### config.mk
export PLATFORM = ihp-sg13g2
export DESIGN_NAME = prog_updown_counter
export DESIGN_NICKNAME = d
export VERILOG_FILES = /design/src/rtl/udc_pkg.sv /design/src/rtl/udc_next_val.sv /design/src/rtl/prog_updown_counter.sv
export SDC_FILE = /design/constraint.sdc
export NUM_CORES = 1
export LEC_CHECK = 0
export ABC_AREA = 1
export BUFFER_PORTS_ARGS = -buffer_cell sg13g2_buf_2
export CORE_ASPECT_RATIO = 0.5
export CORE_UTILIZATION = 39
export CTS_CLUSTER_SIZE = 8
export DETAILED_ROUTE_END_ITERATION = 12
export GPL_TIMING_DRIVEN = 0
export SLEW_MARGIN = 10
export SYNTH_ARGS = -nofsm -noshare
export SYNTH_HDL_FRONTEND = slang
export SYNTH_SLANG_ARGS = --single-unit
### constraint.sdc
create_clock -name clk -period 3.8 [get_ports clk]
set_input_delay 0.19 -clock clk [delete_from_list [all_inputs] [get_ports clk]]
set_output_delay 0.19 -clock clk [all_outputs]
set_load 0.005 [all_outputs]
### src/rtl/udc_pkg.sv
// Shared types for the programmable up/down counter.
// Used by prog_updown_counter and udc_next_val.
package udc_pkg;

    typedef enum logic {
        UP   = 1'b0,
        DOWN = 1'b1
    } direction_t;

    typedef enum logic {
        ONE_SHOT = 1'b0,
        RELOAD   = 1'b1
    } mode_t;

    typedef enum logic [1:0] {
        READY = 2'd0,
        BUSY  = 2'd1,
        DONE  = 2'd2,
        ERROR = 2'd3
    } status_t;

    typedef enum logic [1:0] {
        NO_ERR   = 2'd0,
        UP_ERR   = 2'd1,
        DOWN_ERR = 2'd2,
        STEP_ERR = 2'd3
    } err_t;

    typedef logic [1:0] state_t;

    localparam state_t ST_IDLE  = 2'd0;
    localparam state_t ST_RUN   = 2'd1;
    localparam state_t ST_DONE  = 2'd2;
    localparam state_t ST_ERROR = 2'd3;

    // Externally visible status for each FSM state.
    function automatic status_t state_to_status(input state_t s);
        status_t st;
        case (s)
            ST_IDLE:  st = READY;
            ST_RUN:   st = BUSY;
            ST_DONE:  st = DONE;
            default:  st = ERROR;
        endcase
        return st;
    endfunction

endpackage

### src/rtl/udc_next_val.sv
// Next-count arithmetic: advances by step toward end_i, clamping to end_i
// so the unsigned count never overshoots or wraps.
module udc_next_val
    import udc_pkg::*;
#(
    parameter int unsigned WIDTH = 32
) (
    input  logic [WIDTH-1:0] cnt_i,
    input  logic [WIDTH-1:0] end_i,
    input  logic [WIDTH-1:0] step_i,
    input  direction_t       dir_i,
    output logic [WIDTH-1:0] next_cnt_c,
    output logic             at_end_c,
    output logic             hit_end_c
);

    logic [WIDTH-1:0] dist_c;
    logic             past_end_c;

    always_comb begin
        dist_c     = '0;
        past_end_c = 1'b0;
        next_cnt_c = cnt_i;
        at_end_c   = (cnt_i == end_i);

        // Distance is taken before any add/subtract; a count already beyond
        // end_i is pulled straight back onto it rather than stepping further.
        if (dir_i == UP) begin
            past_end_c = (cnt_i > end_i);
            dist_c     = end_i - cnt_i;
        end else begin
            past_end_c = (cnt_i < end_i);
            dist_c     = cnt_i - end_i;
        end

        hit_end_c = past_end_c || (dist_c <= step_i);

        if (hit_end_c) begin
            next_cnt_c = end_i;
        end else if (dir_i == UP) begin
            next_cnt_c = cnt_i + step_i;
        end else begin
            next_cnt_c = cnt_i - step_i;
        end
    end

endmodule

### src/rtl/prog_updown_counter.sv
// Programmable up/down counter with one-shot and reload modes.
// Optional PROG_UDC_RELOAD_CNT_EN adds a saturating reload_count output.
module prog_updown_counter
    import udc_pkg::*;
#(
    parameter int unsigned WIDTH = 32,
    parameter int unsigned RLD_W = 16
) (
    input  logic             clk,
    input  logic             rst_n,
    input  logic             clear,
    input  logic             start,
    input  logic             en,
    input  direction_t       direction,
    input  mode_t            mode,
    input  logic [WIDTH-1:0] start_val,
    input  logic [WIDTH-1:0] end_val,
    input  logic [WIDTH-1:0] step,
    output logic [WIDTH-1:0] cnt,
    output status_t          status,
    output err_t             error_status,
    output logic             done_pulse
`ifdef PROG_UDC_RELOAD_CNT_EN
   ,output logic [RLD_W-1:0] reload_count
`endif
);

    if (WIDTH < 1) begin : g_bad_width
        $error("WIDTH must be at least 1");
    end
    if (RLD_W < 1) begin : g_bad_rld_w
        $error("RLD_W must be at least 1");
    end

    state_t           state_q,  state_d;
    status_t          status_q, status_d;
    err_t             err_q,    err_d;
    logic [WIDTH-1:0] cnt_q,    cnt_d;
    logic             done_q,   done_d;

    logic [WIDTH-1:0] start_q,  start_d;
    logic [WIDTH-1:0] end_q,    end_d;
    logic [WIDTH-1:0] step_q,   step_d;
    direction_t       dir_q,    dir_d;
    mode_t            mode_q,   mode_d;

    logic [WIDTH-1:0] next_cnt_c;
    logic             at_end_c;
    logic             hit_end_c;
    err_t             start_err_c;

`ifdef PROG_UDC_RELOAD_CNT_EN
    logic [RLD_W-1:0] rld_q, rld_d;
`endif

    udc_next_val #(
        .WIDTH (WIDTH)
    ) u_next_val (
        .cnt_i      (cnt_q),
        .end_i      (end_q),
        .step_i     (step_q),
        .dir_i      (dir_q),
        .next_cnt_c (next_cnt_c),
        .at_end_c   (at_end_c),
        .hit_end_c  (hit_end_c)
    );

    // Config sanity check on the raw inputs, first failing rule wins.
    always_comb begin
        start_err_c = NO_ERR;
        if ((direction == UP) && (end_val < start_val)) begin
            start_err_c = UP_ERR;
        end else if ((direction == DOWN) && (end_val > start_val)) begin
            start_err_c = DOWN_ERR;
        end else if (step == '0) begin
            start_err_c = STEP_ERR;
        end
    end

    // Next-state and output logic.
    always_comb begin
        state_d = state_q;
        cnt_d   = cnt_q;
        err_d   = err_q;
        done_d  = 1'b0;
        start_d = start_q;
        end_d   = end_q;
        step_d  = step_q;
        dir_d   = dir_q;
        mode_d  = mode_q;
`ifdef PROG_UDC_RELOAD_CNT_EN
        rld_d   = rld_q;
`endif

        if (clear) begin
            state_d = ST_IDLE;
            cnt_d   = '0;
            err_d   = NO_ERR;
`ifdef PROG_UDC_RELOAD_CNT_EN
            rld_d   = '0;
`endif
        end else begin
            case (state_q)
                ST_IDLE, ST_DONE: begin
                    if (start) begin
                        start_d = start_val;
                        end_d   = end_val;
                        step_d  = step;
                        dir_d   = direction;
                        mode_d  = mode;
                        err_d   = start_err_c;
`ifdef PROG_UDC_RELOAD_CNT_EN
                        rld_d   = '0;
`endif
                        if (start_err_c != NO_ERR) begin
                            state_d = ST_ERROR;
                        end else begin
                            state_d = ST_RUN;
                            cnt_d   = start_val;
                        end
                    end
                end
                ST_RUN: begin
                    if (en) begin
                        if (at_end_c) begin
                            done_d = 1'b1;
                            if (mode_q == ONE_SHOT) begin
                                state_d = ST_DONE;
                            end else begin
                                cnt_d = start_q;
`ifdef PROG_UDC_RELOAD_CNT_EN
                                if (!(&rld_q)) begin
                                    rld_d = rld_q + RLD_W'(1);
                                end
`endif
                            end
                        end else begin
                            cnt_d = hit_end_c ? end_q : next_cnt_c;
                        end
                    end
                end
                ST_ERROR: begin
                    state_d = ST_ERROR;
                end
                default: begin
                    state_d = ST_IDLE;
                end
            endcase
        end

        status_d = state_to_status(state_d);
    end

    always_ff @(posedge clk or negedge rst_n) begin
        if (!rst_n) begin
            state_q  <= ST_IDLE;
            status_q <= READY;
            err_q    <= NO_ERR;
            cnt_q    <= '0;
            done_q   <= 1'b0;
            start_q  <= '0;
            end_q    <= '0;
            step_q   <= '0;
            dir_q    <= UP;
            mode_q   <= ONE_SHOT;
        end else begin
            state_q  <= state_d;
            status_q <= status_d;
            err_q    <= err_d;
            cnt_q    <= cnt_d;
            done_q   <= done_d;
            start_q  <= start_d;
            end_q    <= end_d;
            step_q   <= step_d;
            dir_q    <= dir_d;
            mode_q   <= mode_d;
        end
    end

`ifdef PROG_UDC_RELOAD_CNT_EN
    always_ff @(posedge clk or negedge rst_n) begin
        if (!rst_n) begin
            rld_q <= '0;
        end else begin
            rld_q <= rld_d;
        end
    end

    assign reload_count = rld_q;
`endif

    assign cnt          = cnt_q;
    assign status       = status_q;
    assign error_status = err_q;
    assign done_pulse   = done_q;

endmodule

==> results by group, run 1 <==
CTS
  • H-tree depth: 5
  • CTS max path bufs: 3
  • Cts bufs inserted: 49
  • CTS tree: built
  • CTS sink count: 135
  • CTS Root Cell: buf_16
  • Clk slew on worst S/H paths: 20 ps
  • CTS Hold Bufs: 0
  • Worst skew pair latency: 290 ps

Critical path
  • RR Endpoint: cnt[13]
  • Crit. End Element: flop
  • Crit-path max FO: 8
  • Data required, critical path: 3960 ps
  • WS Path Type: flop to flop
  • Most common cell type on the critical path: buf_1
  • Reg2reg start: dir_q
  • CP Launch Type: flop
  • Worst reg2reg path depth: 43
  • Slowest stage cell, crit path: dfrbpq_1
  • Reg2Reg Setup Slack: -160 ps
  • Crit path DAT: 4120 ps
  • Crit path largest cell delay: 160 ps

Pwr
  • Pwr dens: roughly 320 nW/um^2
  • Pleak: 1860 nW
  • Tot Pwr: 8.68 mW
  • VDD IR max: 6.79 mV

Placed design
  • Final Wtd Congestion: 0.505
  • Placed Area: 23700 sq um
  • PortBufs: 135
  • Detailed Place HPWL: 57.4 mm

Floorplan
  • Die area: 75000 sq um
  • Well Taps: 0
  • Die H: 203 microns
  • Die Span X: 370 microns
  • I/O pins: between 100 and 150
  • Initial core utilization: roughly two fifths
  • Core area: 54400 sq um
  • Number of cell rows: 43

Yosys
  • Synth unique cells: 38
  • Synth area leader: dfrbpq_1
  • Sequential fraction of the synthesis area: 30.2%
  • Top-count cell post-synth: nand2_1
  • Post-synth top cells: nand2_1, inv_1, nor2_1
  • Mapped Nets: 2046
  • FF+latch count, synth: 135
  • Ys Warns: 1
  • Netlist Area Pre-Place: 21900 sq um
  • Syn Area/Cell: 11.3 sq um
  • Ys flop type: dfrbpq_1
  • Post-synthesis cell count: 1943
  • Synth top area share: 30.2%
  • Synth area leaders: dfrbpq_1, nand2_1, nor2_1, o21ai_1, inv_1

Timing
  • Worst setup margin: -164 ps
  • Fin crit share: 104%
  • Post-layout min period: 3960 ps
  • Skew final: 7.31 ps
  • Hold slack: 71.6 ps
  • Number of setup violations in the final report: 2
  • RSZ-0062 raised after global routing: yes
  • Final hold violation count: 0
  • Max-fanout violation count: 1
  • Max-slew violations: 0
  • Worst slew margin relative to its limit: 74.2%
  • Setup TNS: -196 ps
  • Fmax: roughly 250 MHz
  • Worst-margin pin slew: between 600 and 700 ps

Drt
  • Vias per inst: 6.13
  • Wire per inst: ~31 microns
  • Detailed-route wire length: between 70 and 80 mm
  • Routed Antenna Nets: 0
  • Post-route DRC: 0
  • Via count: 14058
  • Pre-antenna DRT Iters: 5
  • Starting DRT DRC Count: 1031

Outcome
  • Failing checks: max-fanout violations, negative setup slack
  • Outcome: complete, but fails checks

Worst hold path
  • Hold crit path type: primary input to flop
  • Hold path cells: 3
  • WHS Endpoint: step_q[8]
  • Min-delay src: step[8]

Finish
  • Area occupied by multi-input gates: 13000 sq um
  • FF+latch area: roughly 6600 sq um
  • N_diodes: 0
  • Fillers: approximately 3300
  • Post-route cell area: about 27000 sq um
  • Final Net Count: 2392
  • Synthesis-to-finish area growth: 23.5%
  • Share of post-route cells with drive strength above 1: between 10% and 20%
  • Fin util: 49.8%

Global routing
  • Initial antenna violation count: 0
  • Largest net degree at the start of global routing: 17
  • Grt ovf: 0
  • First-pass GRT wire length: 98.9 mm
  • Tot GR Track Use: 11.7%
  • Vias in the first global route: about 14000

Run
  • Max-Cap Viols: 0
registers in the layout, summed over array words and instances, names as in the netlist:
| register | flops |
|---|---|
| error_status | 2 |
| done_pulse | 1 |
| state_q | 2 |
| mode_q | 1 |
| end_q | 32 |
| cnt | 32 |
| dir_q | 1 |
| start_q | 32 |
| step_q | 32 |
logic make-up after synthesis:
kind of cell | after synthesis | synth area share [%]
and+or+nand+nor | 870 | 32.0
xor gates and xnor gates | 73 | 4.84
DFF | 135 | 30.2
buffers and inverters | 396 | 11.8
AOI/OAI and AO/OA | 458 | 20.2
muxes | 11 | 0.920
timing repair:
action | CTS | global route
setup buffers | 9 | 79
setup endpoints to repair | 32 | 32
resized for setup | 35 | 94
pin swaps | 12 | 65
per-layer routing:
metal	up-vias	global-route usage, %	wire length [microns]
Metal3	537	21.6	34600
Metal5	-	0	280
Metal4	30	0.271	3790
Metal1	7039	-	-
Metal2	6452	25.1	31500
worst max path at each step:
stage              start       to  slack (ps)
2_1_floorplan  step_q[1]  cnt[31]         850
3_3_place_gp       dir_q  cnt[30]        -150
3_5_place_dp       dir_q   cnt[1]       -1160
4_1_cts           cnt[2]  cnt[10]           1
5_1_grt        step_q[0]  cnt[13]        -410
6_report           dir_q  cnt[13]        -160
report_power, final:
| group | switching, mW | internal, mW |
|---|---|---|
| registers | 0.146 | 2.24 |
| logic | 2.28 | 1.46 |
| clock network | 0.679 | 1.87 |
cells in the final DEF (no fill, tap or decap), drive strengths merged, types with 9 or more instances in the layout:
cell | netlist | final
a21o | 37 | 37
a21oi | 169 | 169
a22oi | 61 | 61
and2 | 9 | 9
buf | 76 | 420
dfrbpq | 135 | 135
inv | 319 | 326
mux2 | 11 | 11
nand2 | 348 | 348
nand2b | 52 | 52
nand3 | 88 | 88
nand3b | 9 | 9
nor2 | 282 | 282
nor2b | 32 | 32
nor3 | 17 | 17
nor4 | 22 | 22
o21ai | 189 | 189
xnor2 | 55 | 55
xor2 | 18 | 18
critical path: cells and delay by family (launching register included):
kind	cells	cell delay, ps
buffers and inverters	26	2030
AND/OR/NAND/NOR	13	1230
AO/OA/AOI/OAI	3	280
flip-flops	1	160
XOR/XNOR	1	120
final cells by class:
type | count | share of cell area (%)
clock inverter | 7 | 0.141
clock buffer | 49 | 8.22
sequential | 135 | 24.5
inverter | 319 | 6.69
buffer | 71 | 2.88
timing repair buffer | 301 | 9.68
multi-input combinational | 1412 | 47.9
stage by stage:
| stage | setup slack, ps | instances |
|---|---|---|
| 2_1_floorplan | 845 | 1943 |
| 3_3_place_gp | -148 | 2078 |
| 3_5_place_dp | -1160 | 2157 |
| 4_1_cts | 1.07 | 2221 |
| 5_1_grt | -406 | 2294 |
| 6_report | -164 | 2294 |
Power figures use the tool's default switching activity.
==> run 2, diff against run 1 <==
--- a/config.mk
+++ b/config.mk
@@ -7,12 +7,15 @@
 export LEC_CHECK = 0
 export ABC_AREA = 1
 export BUFFER_PORTS_ARGS = -buffer_cell sg13g2_buf_2
+export CAP_MARGIN = 20
 export CORE_ASPECT_RATIO = 0.5
 export CORE_UTILIZATION = 39
 export CTS_CLUSTER_SIZE = 8
 export DETAILED_ROUTE_END_ITERATION = 12
 export GPL_TIMING_DRIVEN = 0
+export SETUP_SLACK_MARGIN = 0.1
 export SLEW_MARGIN = 10
 export SYNTH_ARGS = -nofsm -noshare
 export SYNTH_HDL_FRONTEND = slang
+export SYNTH_HIERARCHICAL = 1
 export SYNTH_SLANG_ARGS = --single-unit
==> run 2 against run 1 <==
The run ends with max-fanout violations unresolved; via count is 3.3% higher; wire length shrank 4.8%; clock power about the same; setup slack better by 180 ps; synthesized area up 5.7%; highest routed layer unchanged; critical path type unchanged; sequential share of layout area shrank 1.8 points; largest power group unchanged; register-to-register slack better by 180 ps; core utilization up 0.31 points; final cell count increased by 7.6%; die area increased by 4.9%.
==> results by group, run 2 <==
Critical path
  • WS Path Type: flop to flop (unchanged)
  • Buf/Inv on CP: 31 (was 26)
  • Crit-path max FO: 8 (unchanged)
  • Crit. End Element: flop (unchanged)
  • Data required, critical path: 3960 ps (about the same)
  • Crit path DAT: 3950 ps (was 4120 ps)
  • CP Launch Type: flop (unchanged)
  • Slowest stage cell, crit path: dfrbpq_2 (was dfrbpq_1)
  • Critical path's top delay family: buffers and inverters (unchanged)
  • Most common cell type on the critical path: buf_1 (unchanged)
  • Crit path largest cell delay: 200 ps (was 160 ps)

Placed design
  • Placed Area: 25000 sq um (was 23700 sq um)
  • Placed Cells: 2277 (was 2157)
  • PortBufs: 138 (was 135)
  • Final Wtd Congestion: 0.514 (was 0.505)
  • Detailed Place HPWL: 53.6 mm (was 57.4 mm)
  • Dpl ws: -1700 ps (was -1160 ps)

Global routing
  • Tot GR Track Use: 10.7% (was 11.7%)
  • Initial antenna violation count: 0 (unchanged)
  • Grt ovf: 0 (unchanged)
  • Largest net degree at the start of global routing: 17 (unchanged)
  • Vias in the first global route: 14361 (was 13638)
  • First-pass GRT wire length: 96.0 mm (was 98.9 mm)

Drt
  • Pre-antenna DRT Iters: 5 (unchanged)
  • Via count: 14528 (was 14058)
  • Starting DRT DRC Count: 821 (was 1031)
  • Wire per inst: 27.1 microns (was 30.6 microns)
  • Vias per inst: 5.88 (was 6.13)
  • Routed Antenna Nets: 0 (unchanged)
  • Post-route DRC: 0 (unchanged)
  • Detailed-route wire length: 66.8 mm (was 70.2 mm)

Finish
  • Fillers: 3522 (was 3321)
  • Final Net Count: 2567 (was 2392)
  • Final non-filler cell total: 2469 (was 2294)
  • Most common cell after layout, fill and taps aside: inv_1 (was nand2_1)
  • N_diodes: 0 (unchanged)
  • Post-route cell area: 29300 sq um (was 27100 sq um)
  • Synthesis-to-finish area growth: 26.6% (was 23.5%)
  • Area occupied by multi-input gates: 14300 sq um (was 13000 sq um)
  • Share of post-route cells with drive strength above 1: 18.9% (was 16.3%)
  • FF+latch area: 6640 sq um (was 6620 sq um)
  • Fin util: 50.1% (was 49.8%)
  • Most frequent cells in the layout: inv_1, nand2_1, nor2_1 (was nand2_1, inv_1, nor2_1)

Floorplan
  • Die Span X: 380 microns (was 370 microns)
  • Number of cell rows: 45 (was 43)
  • Initial core utilization: 39.5% (was 40.3%)
  • Die area: 78700 sq um (was 75000 sq um)
  • Core area: 58500 sq um (was 54400 sq um)
  • I/O pins: 140 (unchanged)
  • Die H: 207 microns (was 203 microns)
  • Well Taps: 0 (unchanged)

Timing
  • Max-fanout violation count: 1 (unchanged)
  • Max-slew violations: 0 (unchanged)
  • Fin crit share: 99.7% (was 104%)
  • Fmax: 264 MHz (was 252 MHz)
  • Skew final: 11.4 ps (was 7.31 ps)
  • Worst-margin pin slew: 617 ps (was 647 ps)
  • Final hold violation count: 0 (unchanged)
  • Hold slack: 83.4 ps (was 71.6 ps)
  • Post-layout min period: 3790 ps (was 3960 ps)
  • Number of setup violations in the final report: 0 (was 2)
  • Setup TNS: 0 ps (was -196 ps)
  • RSZ-0062 raised after global routing: yes (unchanged)
  • Worst slew margin relative to its limit: 75.4% (was 74.2%)
  • Worst setup margin: 12.1 ps (was -164 ps)

CTS
  • Clk slew on worst S/H paths: 20 ps (about the same)
  • H-tree depth: 5 (unchanged)
  • Worst skew pair latency: 290 ps (about the same)
  • CTS tree: built (unchanged)
  • Cts bufs inserted: 49 (unchanged)
  • CTS Hold Bufs: 0 (unchanged)
  • CTS Root Cell: buf_16 (unchanged)
  • CTS max path bufs: 3 (unchanged)
  • CTS sink count: 135 (unchanged)

Run
  • Max-Cap Viols: 0 (unchanged)

Yosys
  • Post-synthesis cell count: 2061 (was 1943)
  • Mapped Nets: 2164 (was 2046)
  • Ys flop type: dfrbpq_1 (unchanged)
  • Top-count cell post-synth: inv_1 (was nand2_1)
  • Syn Area/Cell: 11.2 sq um (was 11.3 sq um)
  • Synth area leaders: dfrbpq_1, nand2_1, o21ai_1, inv_1, nor2_1 (was dfrbpq_1, nand2_1, nor2_1, o21ai_1, inv_1)
  • Sequential fraction of the synthesis area: 28.6% (was 30.2%)
  • FF+latch count, synth: 135 (unchanged)
  • Synth unique cells: 34 (was 38)
  • Synth top area share: 28.6% (was 30.2%)
  • Post-synth top cells: inv_1, nand2_1, nor2_1 (was nand2_1, inv_1, nor2_1)
  • Synth area leader: dfrbpq_1 (unchanged)
  • Ys Warns: 4 (was 1)
  • Netlist Area Pre-Place: 23100 sq um (was 21900 sq um)

Pwr
  • Pwr dens: 292 nW/um^2 (was 321 nW/um^2)
  • VDD IR max: 5.88 mV (was 6.79 mV)
  • Pleak: 2020 nW (was 1860 nW)
  • Tot Pwr: 8.55 mW (was 8.68 mW)

Outcome
  • Failing checks: max-fanout violations (was max-fanout violations, negative setup slack)
  • Outcome: complete, but fails checks (unchanged)

Worst hold path
  • Hold crit path type: primary input to flop (unchanged)
[run 2: cell count changes in the layout (fill, tap and decap cells not counted), moves of 10 or more]
cell | before | now
nand2_2 | 48 | 114
buf_1 | 193 | 214
a21o_1 | 37 | 17
nor2b_1 | 29 | 15
nor4_1 | 19 | 9
inv_1 | 290 | 354
o21ai_1 | 189 | 216
nand3_1 | 88 | 99
buf_2 | 149 | 167
inv_2 | 34 | 21
mux2_1 | 10 | 74
a22oi_1 | 61 | 27
[run 2: worst register-to-register path, delay by kind of cell (launching register included)]
family          cells  stage delay (ps)
mux                 1              140
buf+inv            31             2220
compound gates      4              270
flops               1              200
simple gates        9              860
[run 2: timing repair]
item / CTS / global route
endpoints found under the setup margin: 32 / 35
setup buffers: 82 / 52
resized for setup: 117 / 93
pin swaps: 47 / 103
[run 2: kinds of logic after synthesis]
logic type                count (synthesis)  share of synthesized area [%]
AOI/OAI and AO/OA                       428                           17.3
xor gates and xnor gates                 73                           4.58
buffers and inverters                   436                           11.3
DFF                                     135                           28.6
muxes                                    74                           5.80
and+or+nand+nor                         915                           32.5
[run 2: path summary, 6_finish.rpt]
path	end	startpoint	slack, ps	cells past startpoint
setup / recovery	cnt[9]	cnt[3]	10	45
hold / removal	done_pulse	en	80	2
setup reg to reg	cnt[9]	cnt[3]	10	45
hold reg to reg	start_q[17]	start_q[17]	310	2
max in group asynchronous	end_q[12]	rst_n	2600	5
min in group asynchronous	cnt[27]	rst_n	470	3
[run 2: metal layers]
| layer | track usage (%) | wire length (microns) |
|---|---|---|
| Metal3 | 19.2 | 31900 |
| Metal4 | 0.290 | 3110 |
| Metal5 | 0 | 64 |
| Metal2 | 23.6 | 31700 |
[run 2: cell type report]
| cell class | instances | area share [%] |
|---|---|---|
| repair buffers | 352 | 11.0 |
| flip-flops and latches | 135 | 22.7 |
| clock inverters | 7 | 0.130 |
| clock buffers | 49 | 7.58 |
| inverters | 372 | 7.11 |
| plain buffers | 64 | 2.87 |
| multi-input cells | 1490 | 48.6 |
[run 2: power breakdown]
part	switching, mW	internal, mW	total [mW]
Combinational	2.01	1.57	3.58
Clock	0.673	1.87	2.55
Sequential	0.183	2.24	2.42
Total	2.87	5.68	8.55
==> run 3, diff against run 2 <==
--- a/config.mk
+++ b/config.mk
@@ -6,9 +6,10 @@
 export NUM_CORES = 1
 export LEC_CHECK = 0
 export ABC_AREA = 1
+export ABC_CLOCK_PERIOD_IN_PS = 3800
 export BUFFER_PORTS_ARGS = -buffer_cell sg13g2_buf_2
-export CAP_MARGIN = 20
-export CORE_ASPECT_RATIO = 0.5
+export CAP_MARGIN = 30
+export CORE_ASPECT_RATIO = 1.25
 export CORE_UTILIZATION = 39
 export CTS_CLUSTER_SIZE = 8
 export DETAILED_ROUTE_END_ITERATION = 12
==> run 3 against run 2 <==
The run ends with max-fanout violations, negative setup slack unresolved; critical path type unchanged; design area increased by 0.15%; via count grew 3.9%; final cell count increased by 1.8%; clock skew grew 15 ps; register-to-register slack worse by 60 ps; clock-buffer cell count did not move; critical path depth shrank 13; die area fell by 1.2%; flip-flop and latch count did not move; non-clock buffer count grew 44.
==> results by group, run 3 (synthesized netlist as in run 2, its figures left out) <==
Global routing
  • Gr busiest metal: Metal2 (unchanged)
  • Largest net degree at the start of global routing: 17 (unchanged)
  • Tot GR Track Use: 10.8% (was 10.7%)
  • Grt ovf: 0 (unchanged)
  • Metal2 Track Usage GR: 27.7% (was 23.6%)
  • Global Route Metal4 Usage: 0.618% (was 0.290%)
  • Metal3 Resource Use GR: 16.3% (was 19.2%)
  • Vias in the first global route: 14382 (was 14361)
  • First-pass GRT wire length: 96.3 mm (was 96.0 mm)
  • Initial antenna violation count: 0 (unchanged)

Placed design
  • Detailed Place HPWL: 52.9 mm (was 53.6 mm)
  • Placed Area: 25000 sq um (about the same)
  • PortBufs: 138 (unchanged)
  • Dpl ws: -1980 ps (was -1700 ps)
  • Placed Cells: 2280 (was 2277)
  • Final Wtd Congestion: 0.514 (about the same)

Critical path
  • Crit path DAT: 4120 ps (was 3950 ps)
  • Data required, critical path: 4070 ps (was 3960 ps)
  • Crit-path max FO: 8 (unchanged)
  • WS Path Type: flop to flop (unchanged)
  • Reg2Reg Setup Slack: -40 ps (was 10 ps)
  • Worst reg2reg path depth: 32 (was 45)
  • Slowest stage cell, crit path: dfrbpq_2 (unchanged)
  • CP Launch Type: flop (unchanged)
  • Crit. End Element: flop (unchanged)
  • Crit path largest cell delay: 220 ps (was 200 ps)
  • Buf/Inv on CP: 16 (was 31)
  • Reg2reg start: dir_q (was cnt[3])
  • Critical path's top delay family: buffers and inverters (unchanged)
  • RR Endpoint: cnt[2] (was cnt[9])

Floorplan
  • Number of cell rows: 71 (was 45)
  • I/O pins: 140 (unchanged)
  • Core area: 58400 sq um (was 58500 sq um)
  • Die Span X: 253 microns (was 380 microns)
  • Die H: 307 microns (was 207 microns)
  • Well Taps: 0 (unchanged)
  • Die area: 77700 sq um (was 78700 sq um)
  • Initial core utilization: 39.7% (was 39.5%)

Drt
  • Via count: 15097 (was 14528)
  • Vias per inst: 6.01 (was 5.88)
  • Post-route DRC: 0 (unchanged)
  • Wire per inst: 25.8 microns (was 27.1 microns)
  • Detailed-route wire length: 64.8 mm (was 66.8 mm)
  • Routed Antenna Nets: 0 (unchanged)
  • Pre-antenna DRT Iters: 5 (unchanged)
  • Starting DRT DRC Count: 1190 (was 821)

Timing
  • Fin crit share: 101% (was 99.7%)
  • Skew final: 26.0 ps (was 11.4 ps)
  • RSZ-0062 raised after global routing: yes (unchanged)
  • Number of setup violations in the final report: 3 (was 0)
  • Post-layout min period: 3840 ps (was 3790 ps)
  • Worst setup margin: -44.5 ps (was 12.1 ps)
  • Worst-margin pin slew: 412 ps (was 617 ps)
  • Fmax: 260 MHz (was 264 MHz)
  • Final hold violation count: 0 (unchanged)
  • Worst slew margin relative to its limit: 83.6% (was 75.4%)
  • Max-fanout violation count: 1 (unchanged)
  • Hold slack: 32.7 ps (was 83.4 ps)
  • Max-slew violations: 0 (unchanged)

CTS
  • Worst skew pair latency: 390 ps (was 290 ps)
  • Clk slew on worst S/H paths: 20 ps (about the same)
  • Cts bufs inserted: 49 (unchanged)
  • CTS max path bufs: 3 (unchanged)
  • CTS sink count: 135 (unchanged)
  • CTS Root Cell: buf_8 (was buf_16)
  • H-tree depth: 5 (unchanged)
  • CTS tree: built (unchanged)

Finish
  • Most frequent cells in the layout: inv_1, nand2_1, nor2_1 (unchanged)
  • N_diodes: 0 (unchanged)
  • Area occupied by multi-input gates: 14100 sq um (was 14300 sq um)
  • Final Net Count: 2611 (was 2567)
  • Post-route cell area: 29400 sq um (was 29300 sq um)
  • Most common cell after layout, fill and taps aside: inv_1 (unchanged)
  • FF+latch area: 6640 sq um (unchanged)
  • Fillers: 3592 (was 3522)
  • Share of post-route cells with drive strength above 1: 17.0% (was 18.9%)
  • Final non-filler cell total: 2513 (was 2469)
  • Synthesis-to-finish area growth: 26.8% (was 26.6%)

Worst hold path
  • Hold path cells: 2 (unchanged)
  • Hold crit path type: primary input to flop (unchanged)
  • WHS Endpoint: step_q[23] (was done_pulse)
  • Min-delay src: step[23] (was en)

Pwr
  • Pleak: 1980 nW (was 2020 nW)
  • VDD IR max: 5.55 mV (was 5.88 mV)
  • Pwr dens: 260 nW/um^2 (was 292 nW/um^2)

Outcome
  • Failing checks: max-fanout violations, negative setup slack (was max-fanout violations)
  • Outcome: complete, but fails checks (unchanged)

Run
  • Max-Cap Viols: 0 (unchanged)
[run 3: where the power goes]
part           switching, mW  internal [mW]  total, mW
clock network          0.552           1.25       1.81
registers              0.169           2.23       2.40
logic                   1.91           1.50       3.41
[run 3: per-stage QoR]
stage	TNS, ps	power [mW]	utilization [%]
after global routing	-10110	8.06	50.3
after global placement	-22630	5.11	41.8
after CTS	0	7.42	49.2
after detailed placement	-58750	5.21	42.8
final	-97.0	7.62	50.3
after floorplan	0	4.39	-
[run 3: repair_timing]
item | in CTS | in global routing
hold buffers | 66 | 12
resized for setup | 122 | 46
endpoints found under the hold margin | 66 | 12
setup buffers | 69 | 30
pin swaps | 49 | 86
endpoints found under the setup margin | 32 | 32
[run 3: worst max path at each step]
stage              from  endpoint  depth (start not counted)
3_5_place_dp      dir_q   cnt[28]                         35
4_1_cts        end_q[3]   cnt[28]                         40
2_1_floorplan    cnt[2]   cnt[18]                         36
5_1_grt          cnt[2]    cnt[0]                         34
6_report          dir_q    cnt[2]                         32
3_3_place_gp      dir_q    cnt[0]                         27
[run 3: area by class of cell]
type	count	area share, %
timing repair buffer	396	14.2
clock inverter	7	0.130
sequential	135	22.6
multi-input combinational	1490	48.2
inverter	372	7.12
buffer	64	2.64
clock buffer	49	5.12
[run 3: layer usage]
metal | vias up | wire (microns)
Metal5 | - | 38
Metal4 | 5 | 4940
Metal3 | 668 | 27200
Metal2 | 6860 | 32600
Metal1 | 7564 | -
